**src/rtl/pll_rst_seq.sv**
```systemverilog
// PLL reset / lock-qualify / ordered domain-release sequencer, clocked by the free-running reference.
// All outputs registered; pll_locked_i sees 2 cycles of synchronizer latency. No backpressure.
module pll_rst_seq #(
    parameter int PLL_RST_CYC  = 16,
    parameter int LOCK_TIMEOUT = 4096,
    parameter int LOCK_STABLE  = 256,
    parameter int SEQ_GAP      = 8,
    parameter int N_DOM        = 2,
    parameter int MAX_RETRY    = 4
) (
    input  logic             clk_i,
    input  logic             rst_i,
    input  logic             pll_locked_i,
    output logic             pll_rst_o,
    output logic [N_DOM-1:0] dom_rst_n_o,
    output logic             ready_o,
    output logic             fault_o,
    output logic [7:0]       retry_cnt_o
);

    localparam int MAX_AB = (PLL_RST_CYC > LOCK_TIMEOUT) ? PLL_RST_CYC : LOCK_TIMEOUT;
    localparam int MAX_CD = (LOCK_STABLE > SEQ_GAP) ? LOCK_STABLE : SEQ_GAP;
    localparam int MAX_C  = (MAX_AB > MAX_CD) ? MAX_AB : MAX_CD;
    localparam int CW     = $clog2(MAX_C + 1);
    localparam int IW     = (N_DOM > 1) ? $clog2(N_DOM) : 1;

    typedef enum logic [2:0] {
        HOLD,
        WAIT_LOCK,
        STABLE,
        RELEASE,
        RUN,
        FAULT
    } state_t;

    state_t          state;
    logic [CW-1:0]   cnt;
    logic [IW-1:0]   idx;
    logic [1:0]      lock_sync;
    logic            locked_s;
    logic [7:0]      retry_inc;
    logic            give_up;
    logic            fail_now;

    always_ff @(posedge clk_i) begin
        if (rst_i) begin
            lock_sync <= 2'b00;
        end else begin
            lock_sync <= {lock_sync[0], pll_locked_i};
        end
    end

    assign locked_s  = lock_sync[1];
    assign retry_inc = (retry_cnt_o == 8'hFF) ? 8'hFF : retry_cnt_o + 8'd1;
    assign give_up   = (MAX_RETRY != 0) && (32'(retry_inc) >= 32'(MAX_RETRY));

    // Lock always beats the timeout; any locked_s=0 cycle once domains are releasing is a failure.
    assign fail_now = ((state == WAIT_LOCK) && !locked_s && (cnt == CW'(LOCK_TIMEOUT - 1)))
                   || (((state == RELEASE) || (state == RUN)) && !locked_s);

    always_ff @(posedge clk_i) begin
        if (rst_i) begin
            state       <= HOLD;
            cnt         <= '0;
            idx         <= '0;
            pll_rst_o   <= 1'b1;
            dom_rst_n_o <= '0;
            ready_o     <= 1'b0;
            fault_o     <= 1'b0;
            retry_cnt_o <= 8'd0;
        end else if (fail_now) begin
            retry_cnt_o <= retry_inc;
            cnt         <= '0;
            idx         <= '0;
            pll_rst_o   <= 1'b1;
            dom_rst_n_o <= '0;
            ready_o     <= 1'b0;
            fault_o     <= give_up;
            state       <= give_up ? FAULT : HOLD;
        end else begin
            case (state)
                HOLD: begin
                    pll_rst_o   <= 1'b1;
                    dom_rst_n_o <= '0;
                    ready_o     <= 1'b0;
                    if (cnt == CW'(PLL_RST_CYC - 1)) begin
                        state     <= WAIT_LOCK;
                        cnt       <= '0;
                        pll_rst_o <= 1'b0;
                    end else begin
                        cnt <= cnt + CW'(1);
                    end
                end

                WAIT_LOCK: begin
                    // The cycle that first sees lock counts toward LOCK_STABLE.
                    if (locked_s) begin
                        cnt <= '0;
                        if (LOCK_STABLE == 1) begin
                            state       <= RELEASE;
                            idx         <= '0;
                            dom_rst_n_o <= N_DOM'(1);
                        end else begin
                            state <= STABLE;
                        end
                    end else begin
                        cnt <= cnt + CW'(1);
                    end
                end

                STABLE: begin
                    if (!locked_s) begin
                        state <= WAIT_LOCK;
                        cnt   <= '0;
                    end else if (cnt == CW'(LOCK_STABLE - 2)) begin
                        state       <= RELEASE;
                        cnt         <= '0;
                        idx         <= '0;
                        dom_rst_n_o <= N_DOM'(1);
                    end else begin
                        cnt <= cnt + CW'(1);
                    end
                end

                RELEASE: begin
                    if (cnt == CW'(SEQ_GAP - 1)) begin
                        cnt <= '0;
                        if (idx == IW'(N_DOM - 1)) begin
                            state   <= RUN;
                            ready_o <= 1'b1;
                        end else begin
                            idx         <= idx + IW'(1);
                            dom_rst_n_o <= (dom_rst_n_o << 1) | N_DOM'(1);
                        end
                    end else begin
                        cnt <= cnt + CW'(1);
                    end
                end

                RUN: begin
                    ready_o <= 1'b1;
                end

                FAULT: begin
                    pll_rst_o   <= 1'b1;
                    dom_rst_n_o <= '0;
                    ready_o     <= 1'b0;
                    fault_o     <= 1'b1;
                end

                default: begin
                    state       <= HOLD;
                    cnt         <= '0;
                    idx         <= '0;
                    pll_rst_o   <= 1'b1;
                    dom_rst_n_o <= '0;
                    ready_o     <= 1'b0;
                end
            endcase
        end
    end

endmodule

```
**config.mk**
```make
export PLATFORM = ihp-sg13g2
export DESIGN_NAME = pll_rst_seq
export DESIGN_NICKNAME = d
export VERILOG_FILES = /design/src/rtl/pll_rst_seq.sv
export SDC_FILE = /design/constraint.sdc
export NUM_CORES = 1
export LEC_CHECK = 0
export BUFFER_PORTS_ARGS = -buffer_cell sg13g2_buf_2
export CAP_MARGIN = 30
export CORE_ASPECT_RATIO = 1.5
export CORE_MARGIN = 20
export CORE_UTILIZATION = 55
export DETAILED_ROUTE_END_ITERATION = 8
export PLACE_DENSITY_LB_ADDON = 0.05
export SLEW_MARGIN = 25
export SYNTH_ARGS = -nofsm -noshare
export SYNTH_HDL_FRONTEND = slang
export SYNTH_SLANG_ARGS = --single-unit
```
**constraint.sdc**
```tcl
create_clock -name clk_i -period 3.03 [get_ports clk_i]
set_clock_uncertainty 0.15 [all_clocks]
set_input_delay 0.303 -clock clk_i [delete_from_list [all_inputs] [get_ports clk_i]]
set_output_delay 0.303 -clock clk_i [all_outputs]
set_load 0.03 [all_outputs]
```
Yosys cells after proc, flatten, opt, wreduce, memory -nomap -nowiden
Cells that the tools add are included.
{"block": "word_totals", "reg_bits": 32, "inputBits": 3, "out_inout_bits": 13, "word_cells": 88}
{"block": "op_classes", "n_addsub": 3, "magnitude_cmp": 1, "n_eq_ne": 21, "muxes": 33, "bitwise_logic": 3, "reduce_logical": 18}
{"cell": "13-bit 2-to-1 mux", "count": 5}
{"cell": "13-bit case mux with 5 select lines", "count": 1}
{"cell": "3-bit 2-to-1 mux", "count": 8}
{"cell": "3-bit case mux with 5 select lines", "count": 1}
{"cell": "13-bit by 1-bit adder with 13-bit output (second input constant)", "count": 1}
{"cell": "13-bit by 12-bit == test with 1-bit output (second input constant)", "count": 1}
{"cell": "13-bit by 3-bit == test with 1-bit output (second input constant)", "count": 1}
{"cell": "13-bit by 4-bit == test with 1-bit output (second input constant)", "count": 1}
{"cell": "13-bit by 8-bit == test with 1-bit output (second input constant)", "count": 1}
{"cell": "1-bit 2-to-1 mux", "count": 9}
{"cell": "3-bit inequality test (second input constant)", "count": 3}
{"cell": "8-bit by 1-bit adder with 8-bit output (second input constant)", "count": 1}
{"cell": "8-bit == test (second input constant)", "count": 1}
{"cell": "8-bit by 3-bit >= comparator with 1-bit output (second input constant)", "count": 1}
{"cell": "2-bit 2-to-1 mux", "count": 4}
{"cell": "8-bit 2-to-1 mux", "count": 1}
{"cell": "2-bit inequality test (second input constant)", "count": 4}
{"cell": "2-bit OR reduction", "count": 4}
{"cell": "4-bit OR reduction", "count": 2}
{"cell": "3-bit by 2-bit == test with 1-bit output (second input constant)", "count": 2}
{"cell": "3-bit == test (second input constant)", "count": 2}
{"cell": "1-bit case mux with 3 select lines", "count": 2}
{"cell": "2-bit case mux with 3 select lines", "count": 1}
{"cell": "6-bit AND reduction", "count": 1}
{"cell": "other kinds (15)", "count": 21}

Logic depth before layout (Yosys ltp)
Gate-level depths: netlist (run 1).
{"block": "depth", "ltp_word": 6, "ltp_mapped": 8, "depth_no_buf": 6}

Worst setup path after synthesis (run 1)
Ideal clock, no wire load.
{"block": "synth_path", "path_type": "flip-flop to flip-flop", "start": "reg cnt[3]", "end": "reg retry_cnt_o[3]", "arrival_time_ns": 1.215, "required_time_ns": 2.742, "slack_ns": 1.527, "stages_incl_launch_ff": 9, "n_path_buf": 2, "cell_sequence": "dfrbpq_1 -> and4_1 -> nand3_1 -> buf_4 -> o21ai_1 -> and2_1 -> buf_8 -> nand3_1 -> a221oi_1"}
{"block": "synth_between", "elab_chain_len": 3}
{"item": "from (decl)", "line": "37", "text": "logic [CW-1:0] cnt;"}
{"item": "from (signal assigned)", "line": "91", "text": "cnt <= cnt + CW'(1);"}
{"item": "from (signal assigned)", "line": "107", "text": "cnt <= cnt + CW'(1);"}
{"item": "from (signal assigned)", "line": "121", "text": "cnt <= cnt + CW'(1);"}
{"item": "13-bit by 12-bit == test with 1-bit output", "line": "58", "text": "assign fail_now = ((state == WAIT_LOCK) && !locked_s && (cnt == CW'(LOCK_TIMEOUT - 1)))"}
{"item": "1-bit logical AND", "line": "58"}
{"item": "1-bit logical OR", "line": "59", "text": "|| (((state == RELEASE) || (state == RUN)) && !locked_s);"}
{"item": "to (signal assigned)", "line": "72", "text": "retry_cnt_o <= retry_inc;"}
{"item": "to (decl)", "line": "18", "text": "output logic [7:0] retry_cnt_o"}
No other way between the ends.
A chain may end at the register's enable or synchronous reset.

Worst setup path in the final report (run 1)
{"block": "layout_path", "start": "reg cnt[3]", "end": "reg cnt[6]"}
{"block": "layout_between", "elab_chain_len": 4, "elab_cells_between_ends": 14}
{"item": "13-bit by 1-bit adder with 13-bit output, or another cell as far along"}
{"item": "13-bit 2-to-1 mux or 1-bit logical AND (tied branches)", "line": "115, 58"}
{"item": "13-bit 2-to-1 mux or 1-bit logical OR (tied branches)", "line": "112, 59"}
{"item": "13-bit case mux with 5 select lines or 2-bit OR reduction (tied branches)"}
Several ways; a longest one is shown, not always the timed one.

==> results of run 1 <==
-- synthesized netlist by cell type --
library cell  instances
dfrbpq_1             32
nor2_1               26
a21oi_1              25
o21ai_1              21
nor3_1               14
inv_1                13
nand2_1              12
and2_1                8
buf_1                 8
nand3_1               8
nor2b_1               8
nor4_1                7
nand4_1               6
a22oi_1               5
and3_1                5
and4_1                5
mux2_1                5
a221oi_1              4
nand2b_1              4
or2_1                 4
xnor2_1               4
xor2_1                4
a21o_1                3
buf_2                 3
or4_1                 3
buf_4                 1
buf_8                 1
nor4_2                1
or2_2                 1
tiehi                 1
-- cell families after synthesis --
kind of cell              share of synthesized area
buffers and inverters                        0.0541
other                                       0.00202
DFF                                           0.437
muxes                                        0.0253
and+or+nand+nor                               0.292
xor gates and xnor gates                     0.0323
AOI/OAI and AO/OA                             0.158
-- cell type report --
| class | count | area share |
|---|---|---|
| repair buffers | 29 | 0.0585 |
| inverters | 13 | 0.0174 |
| clock buffers | 9 | 0.0322 |
| flip-flops and latches | 32 | 0.386 |
| multi-input cells | 183 | 0.449 |
| tie cells | 32 | 0.0572 |
-- worst paths after layout --
check | to | from | cells past startpoint | slack, ps
worst max-delay path | cnt[6] | cnt[3] | 6 | 1250
worst min-delay path | lock_sync[0] | pll_locked_i | 2 | 90
worst max register to register | cnt[6] | cnt[3] | 6 | 1250
worst min register to register | lock_sync[1] | lock_sync[0] | 1 | 110
-- layer usage --
layer / GRT usage / share of wire
Metal2: 0.195 / 0.60
Metal3: 0.0802 / 0.37
Metal5: 0 / 0
Metal4: 0.00130 / 0.039
-- power by group --
part           switching [W]  internal (W)
logic              0.0000259     0.0000156
registers         0.00000596      0.000578
clock network      0.0000941      0.000108
total               0.000126      0.000702
-- registers in the layout, summed over array words and instances, names as in the netlist --
| signal | flops |
|---|---|
| cnt | 13 |
| idx | 1 |
| lock_sync | 2 |
| state | 3 |
| pll_rst_o | 1 |
| ready_o | 1 |
| fault_o | 1 |
| retry_cnt_o | 8 |
| dom_rst_n_o | 2 |
-- critical path, delay by kind of cell (launching register included) --
kind	cells	cell delay, ps
AOI/OAI and AO/OA	3	820
and+or+nand+nor	3	420
DFF	1	260
-- stage by stage --
step / area (um2) / hold WS, ps
2_1_floorplan: 3820 / 96.4
3_3_place_gp: 3930 / 102
3_5_place_dp: 3930 / 106
4_1_cts: 4060 / 77.5
5_1_grt: 4060 / 64.5
6_report: 4060 / 90.4
==> results.yml, run 1 <==
place:
  dp_hpwl_um: 5110
  dpl.cell_count: 289
  dp_worst_setup_slack_ps: 1230
  gp_congestion: 0.498
  numPortBuffers: 15
route:
  viasPerCell: 6.06
  wl_metal4_um: 254
  drt_iter0_drc: 157
  wl_metal2_um: 3880
  postRouteAntennaNets: 0
  avgRoutedWirePerCell_um: 21.9
  drtPass1Iterations: 4
  drc: 0
  metal3WireLength_um: 2380
  wl_um: 6520
  vias: 1806
clock_tree:
  ctsResizeCount: 0
  htreeDepth: 3
  cts-root-buf: "buf_4"
  cts_hold_buf: 0
  cts_buffer_depth: 2
  cts.clk_slew.worst_paths_ps: 40
  cts_tree: "done"
  post-cts-setup-buffers: 0
  cts.sinks: 32
  cts_buffers: 9
  clock_latency_ps: 220
synth:
  synth.distinct_cells: 30
  syn_area_um2: 3590
  synthTopCellsByArea: "dfrbpq_1, a21oi_1, o21ai_1, nor2_1, nor3_1"
  syn_inst: 242
  yosysWarnings: 1
  ys_seq_area_frac: 0.437
  synth-seq-cells: 32
  syn_avg_cell_area_um2: 14.8
  synth_top_cell_area_share: 0.437
  synth_top_area_cell: "dfrbpq_1"
setup_path:
  critical_path_class: "reg -> reg"
  cp.required_ps: 2970
  cp_common_cell: "o21ai_1"
  crit_path_end_kind: "flop"
  crit_arrival_ps: 1720
  cpPeakStageDelay_ps: 300
  crit_chain: "and4_1 -> nand3_1 -> o21ai_1 -> a21oi_1 -> o21ai_1 -> nor2_1"
  cp_slowest_cell: "a21oi_1"
  critPathLaunchType: "flop"
  critical_path_peak_fanout: 8
sta:
  max_freq_mhz: 560
  setup_viol: 0
  post-route-period-util: 0.589
  setup_ws_ps: 1250
  max_slew_margin: 0.850
  worst_pin_slew_ps: 376
  drv_slew: 0
  setup_tns_ps: 0
  drv_fanout: 0
  rsz0062_at_grt: "false"
  hold_viol_final: 0
  min_period_ps: 1780
final_layout:
  fin_cells: 298
  utilization: 0.653
  layout_common_cells: "dfrbpq_1, tiehi, nor2_1"
  diodes: 0
  regArea_um2: 1570
  fillers: 358
  multi_input_area_um2: 1820
  syn2layout_area_growth_pct: 13.1
  drive_gt1_frac: 0.0872
  num-nets-final: 303
flow_run:
  cap_violations: 0
grt:
  grt_pass1_wl_um: 10600
  track_usage: 0.0657
  grt_pass1_vias: 1725
  grt_max_degree: 9
  antenna_found_initial: 0
  grt_remaining_overflow: 0
die:
  coreArea_um2: 6210
  start_util: 0.578
  dieArea_um2: 14700
  taps: 0
  ios: 16
  die_y_um: 139
  row_count: 25
  die_w_um: 106
hold_path:
  hp-class: "in -> reg"
pwr:
  ir_worst_vdd_mv: 1.94
  cellLeakagePower_nw: 142
  power_w: 0.000828
  power.density_nw_per_um2: 204
status:
  status: "completed"
Power figures use the tool's default switching activity.
==> inputs of run 2 (changes only) <==
ABC_AREA = 1   (was default)
clock period = 1.7 ns   (was 3.03 ns; I/O delays follow)
==> results.yml, run 2 <==
synth:
  ys_seq_area_frac: 0.446
  syn_area_um2: 3510
  synthTopCellsByArea: "dfrbpq_1, nor2_1, nand2_1, a21oi_1, inv_1"
  yosysWarnings: 1
  synth_top_area_cell: "dfrbpq_1"
  synth.distinct_cells: 26
  synth_top_cell_area_share: 0.446
  syn_inst: 257
  synth_most_common_cell: "nor2_1"
  synth-seq-cells: 32
  syn_avg_cell_area_um2: 13.7
  synthTopCellsByCount: "nor2_1, nand2_1, dfrbpq_1"
  synth_ff_type: "dfrbpq_1"
setup_path:
  crit_path_end_kind: "flop"
  critical_path_class: "reg -> reg"
  critical_path_peak_fanout: 6
  cp.required_ps: 1650
  critPathLaunchType: "flop"
  crit_arrival_ps: 1460
  regToRegSetupSlack_ps: 200
sta:
  hold_viol_final: 0
  drv_slew: 0
  worst_pin_slew_ps: 298
  drv_fanout: 0
  max_freq_mhz: 665
  setup_viol: 0
  max_slew_margin: 0.881
  fin_hold_ws_ps: 110
  rsz0062_at_grt: "false"
  post-route-period-util: 0.885
  setup_tns_ps: 0
  min_period_ps: 1500
clock_tree:
  cts.clk_slew.worst_paths_ps: 40
  cts.sinks: 32
  clock_latency_ps: 220
  cts_buffer_depth: 2
  cts_tree: "done"
  cts-root-buf: "buf_4"
  ctsResizeCount: 0
  cts_buffers: 9
  htreeDepth: 3
final_layout:
  num-nets-final: 329
  largest-register: "cnt"
  syn2layout_area_growth_pct: 16.8
  largest_reg_flops: 13
  reg.largest.list: "cnt: 13 flops, retry_cnt_o: 8 flops, state: 3 flops"
  final_common_cell: "nor2_1"
  fin_cells: 324
  utilization: 0.671
  layout_common_cells: "nor2_1, nand2_1, dfrbpq_1, tiehi, inv_1"
  drive_gt1_frac: 0.164
  diodes: 0
grt:
  antenna_found_initial: 0
  grt_pass1_vias: 1698
  grt_pass1_wl_um: 9590
  grt_max_degree: 9
  grt_remaining_overflow: 0
  track_usage: 0.0600
place:
  numPortBuffers: 15
  dp_hpwl_um: 4560
  dpl.cell_count: 306
  gp_congestion: 0.483
route:
  drt_iter0_drc: 98
  avgRoutedWirePerCell_um: 17.7
  postRouteAntennaNets: 0
  drc: 0
  viasPerCell: 5.33
  wl_um: 5750
  vias: 1726
  drtPass1Iterations: 4
pwr:
  cellLeakagePower_nw: 137
  power.density_nw_per_um2: 465
  power_w: 0.00191
  ir_worst_vdd_mv: 4.61
die:
  ios: 16
  die_y_um: 138
  dieArea_um2: 14500
  coreArea_um2: 6120
  row_count: 25
  die_w_um: 105
  taps: 0
  start_util: 0.574
status:
  status: "completed"
hold_path:
  hp-class: "reg -> reg"
flow_run:
  cap_violations: 0
-- run 2: repair_timing --
item                                   in CTS  in global routing
endpoints found under the hold margin       6                  0
hold buffers                                3                  0
setup endpoints to repair                   0                  6
setup buffers                               0                  6
-- run 2: path summary, 6_finish.rpt --
| path | start | endpoint | cells after the start |
|---|---|---|---|
| worst max-delay path | cnt[0] | retry_cnt_o[4] | 11 |
| worst min-delay path | lock_sync[0] | lock_sync[1] | 1 |
| worst max register to register | cnt[0] | retry_cnt_o[4] | 11 |
| worst min register to register | lock_sync[0] | lock_sync[1] | 1 |
-- run 2: final cells by class --
class                           count  area, um2
Fill cell                         340       2020
Multi-Input combinational cell    191       1730
Sequential cell                    32       1570
Timing Repair Buffer               29        269
Tie cell                           32        232
Inverter                           31        181
Clock buffer                        9        131
-- run 2: stage by stage --
stage | worst slack, ps | instance area [um2]
floorplan | 331 | 3740
global placement | 168 | 3880
detailed placement | 119 | 3880
CTS | 119 | 4060
global route | 43.4 | 4110
finish | 196 | 4110
-- run 2: logic make-up after synthesis --
kind of cell | after synthesis | synth area share
buffers and inverters | 33 | 0.0609
AND/OR/NAND/NOR | 152 | 0.376
AO/OA/AOI/OAI | 33 | 0.0898
XOR/XNOR | 6 | 0.0248
flip-flops | 32 | 0.446
other | 1 | 0.00207
-- run 2: where the power goes --
group / switching, W / internal, W / total [W]
clock: 0.000161 / 0.000193 / 0.000354
combinational: 0.000256 / 0.000148 / 0.000403
sequential: 0.0000402 / 0.00111 / 0.00115
total: 0.000457 / 0.00145 / 0.00191
-- run 2: worst max-delay path, cell delays in order (launching register included) --
cell,delay [ps]
dfrbpq_1,230
nand2_2,90
nor2_2,110
inv_2,60
nor3_2,120
nand4_1,120
nand2_1,60
nand2_2,100
inv_4,50
buf_1,150
o21ai_1,80
nor2_1,60
-- run 2: layer usage --
layer / global-route usage / wire length [um]
Metal3: 0.0835 / 2180
Metal2: 0.166 / 3430
Metal5: 0 / 0
Metal4: 0 / 141
==> inputs of run 3 (changes only) <==
GPL_TIMING_DRIVEN = 0   (was default)
==> results.yml, run 3 (synthesized netlist as in run 2, its figures left out) <==
final_layout:
  layout_common_cells: "nor2_1, nand2_1, tiehi"
  fin_cells: 323
  num-nets-final: 328
  diodes: 0
  syn2layout_area_growth_pct: 18.4
  utilization: 0.679
  final_common_cell: "nor2_1"
  fillers: 329
  reg.largest.list: "cnt: 13 flops, retry_cnt_o: 8 flops, state: 3 flops"
  largest_reg_flops: 13
  drive_gt1_frac: 0.201
  largest-register: "cnt"
setup_path:
  ff2ff_path_depth: 12
  r2r-start: "cnt[1]"
  r2r-end: "cnt[6]"
  crit_arrival_ps: 1510
  critPathLaunchType: "flop"
  critical_path_peak_fanout: 8
  cp.required_ps: 1650
  regToRegSetupSlack_ps: 140
  critical_path_class: "reg -> reg"
  crit_path_end_kind: "flop"
route:
  metal3WireLength_um: 2140
  viasPerCell: 5.34
  wl_um: 5880
  drt_iter0_drc: 136
  avgRoutedWirePerCell_um: 18.2
  vias: 1725
  postRouteAntennaNets: 0
  wl_metal4_um: 153
  wl_metal2_um: 3560
  drc: 0
  drtPass1Iterations: 4
sta:
  max_slew_margin: 0.894
  setup_ws_ps: 141
  rsz0062_at_grt: "false"
  drv_fanout: 0
  min_period_ps: 1560
  worst_pin_slew_ps: 265
  hold_viol_final: 0
  setup_viol: 0
  fin_hold_ws_ps: 111
  post-route-period-util: 0.917
  drv_slew: 0
  max_freq_mhz: 641
die:
  coreArea_um2: 6120
  start_util: 0.574
  ios: 16
  row_count: 25
  die_w_um: 105
  taps: 0
  dieArea_um2: 14500
  die_y_um: 138
place:
  dp_worst_setup_slack_ps: -275
  numPortBuffers: 15
  dpl.cell_count: 308
  gp_congestion: 0.476
  dp_hpwl_um: 4580
clock_tree:
  clock_latency_ps: 220
  cts_tree: "done"
  cts.clk_slew.worst_paths_ps: 40
  htreeDepth: 3
  cts-root-buf: "buf_4"
  cts_buffers: 9
  cts_buffer_depth: 2
  cts.sinks: 32
pwr:
  intPower_w: 0.00146
  pwr-share-clk: 0.187
  power_w: 0.00192
  power.density_nw_per_um2: 463
  seq_power_share: 0.599
  switching_power_w: 0.000464
  ir_worst_vdd_mv: 5.14
  switching_share: 0.241
  combPwrFrac: 0.214
  cellLeakagePower_nw: 137
hold_path:
  min_to: "lock_sync[1]"
  holdCritStartpoint: "lock_sync[0]"
  hp-class: "reg -> reg"
  whs_path_depth: 1
grt:
  grt_remaining_overflow: 0
  gr-usage-metal3: 0.0827
  busiest_layer: "Metal2"
  use_metal2: 0.181
  antenna_found_initial: 0
  grt_pass1_vias: 1700
  track_usage: 0.0631
  grt_max_degree: 9
  grt_pass1_wl_um: 9820
  use_metal4: 0
status:
  status: "completed"
flow_run:
  cap_violations: 0
-- run 3: cell types whose count changed in the layout (fill, tap and decap cells not counted) --
cell,previous run,this run
dfrbpq_2,0,5
inv_1,26,25
buf_8,0,2
buf_4,9,10
dfrbpq_1,32,27
buf_1,9,5
inv_2,4,5
nand2_1,37,34
nand2_2,7,10
-- run 3: what timing repair did --
action | in CTS | in global routing
setup endpoints to repair | 14 | 19
hold endpoints to repair | 6 | 0
setup buffers | 1 | 2
pin swaps | 0 | 1
resized for setup | 3 | 12
hold buffers | 3 | 0
-- run 3: stage by stage --
stage               setup TNS, ps  area, um2
floorplan                       0       3740
global placement                0       3880
detailed placement          -2270       3910
CTS                             0       4110
global route                    0       4160
finish                          0       4160
-- run 3: final cells by class --
class | instances | area, um2 | share of cell area
Multi-Input combinational cell | 191 | 1740 | 0.417
Sequential cell | 32 | 1580 | 0.379
Timing Repair Buffer | 26 | 269 | 0.0645
Tie cell | 32 | 232 | 0.0558
Inverter | 31 | 183 | 0.0440
Clock buffer | 9 | 131 | 0.0314
Buffer | 2 | 32.7 | 0.00785
-- run 3: power groups by stage --
stage	logic, W	clock network, W	registers, W
6_report	0.000412	0.000360	0.00115
5_1_grt	0.000462	0.000403	0.00116
4_1_cts	0.000404	0.000376	0.00115
2_1_floorplan	0.000283	0	0.00118
3_3_place_gp	0.000390	0	0.00116
3_5_place_dp	0.000394	0	0.00116
-- run 3: worst max path at each step --
stage	to	slack [ps]	start
after floorplan	retry_cnt_o[2]	330	retry_cnt_o[0]
after global placement	dom_rst_n_o[1]	120	cnt[0]
after detailed placement	dom_rst_n_o[0]	-270	cnt[0]
after CTS	dom_rst_n_o[0]	8	cnt[0]
after global routing	idx	10	cnt[1]
final	cnt[6]	140	cnt[1]
-- run 3: metal layers --
layer | vias up | share of wire
Metal5 | - | 0.0061
Metal4 | 3 | 0.026
Metal3 | 32 | 0.36
Metal1 | 956 | -
Metal2 | 734 | 0.60
-- run 3: critical path, stage by stage (launching register included) --
cell      delay (ps)
dfrbpq_1         200
nand2_2           90
nor2_2            90
inv_2             60
nor3_2           130
nand4_1          150
nand2_1           70
nand2_2           90
nand2_2           80
buf_8            100
buf_8             70
buf_4            120
nor3_2            40
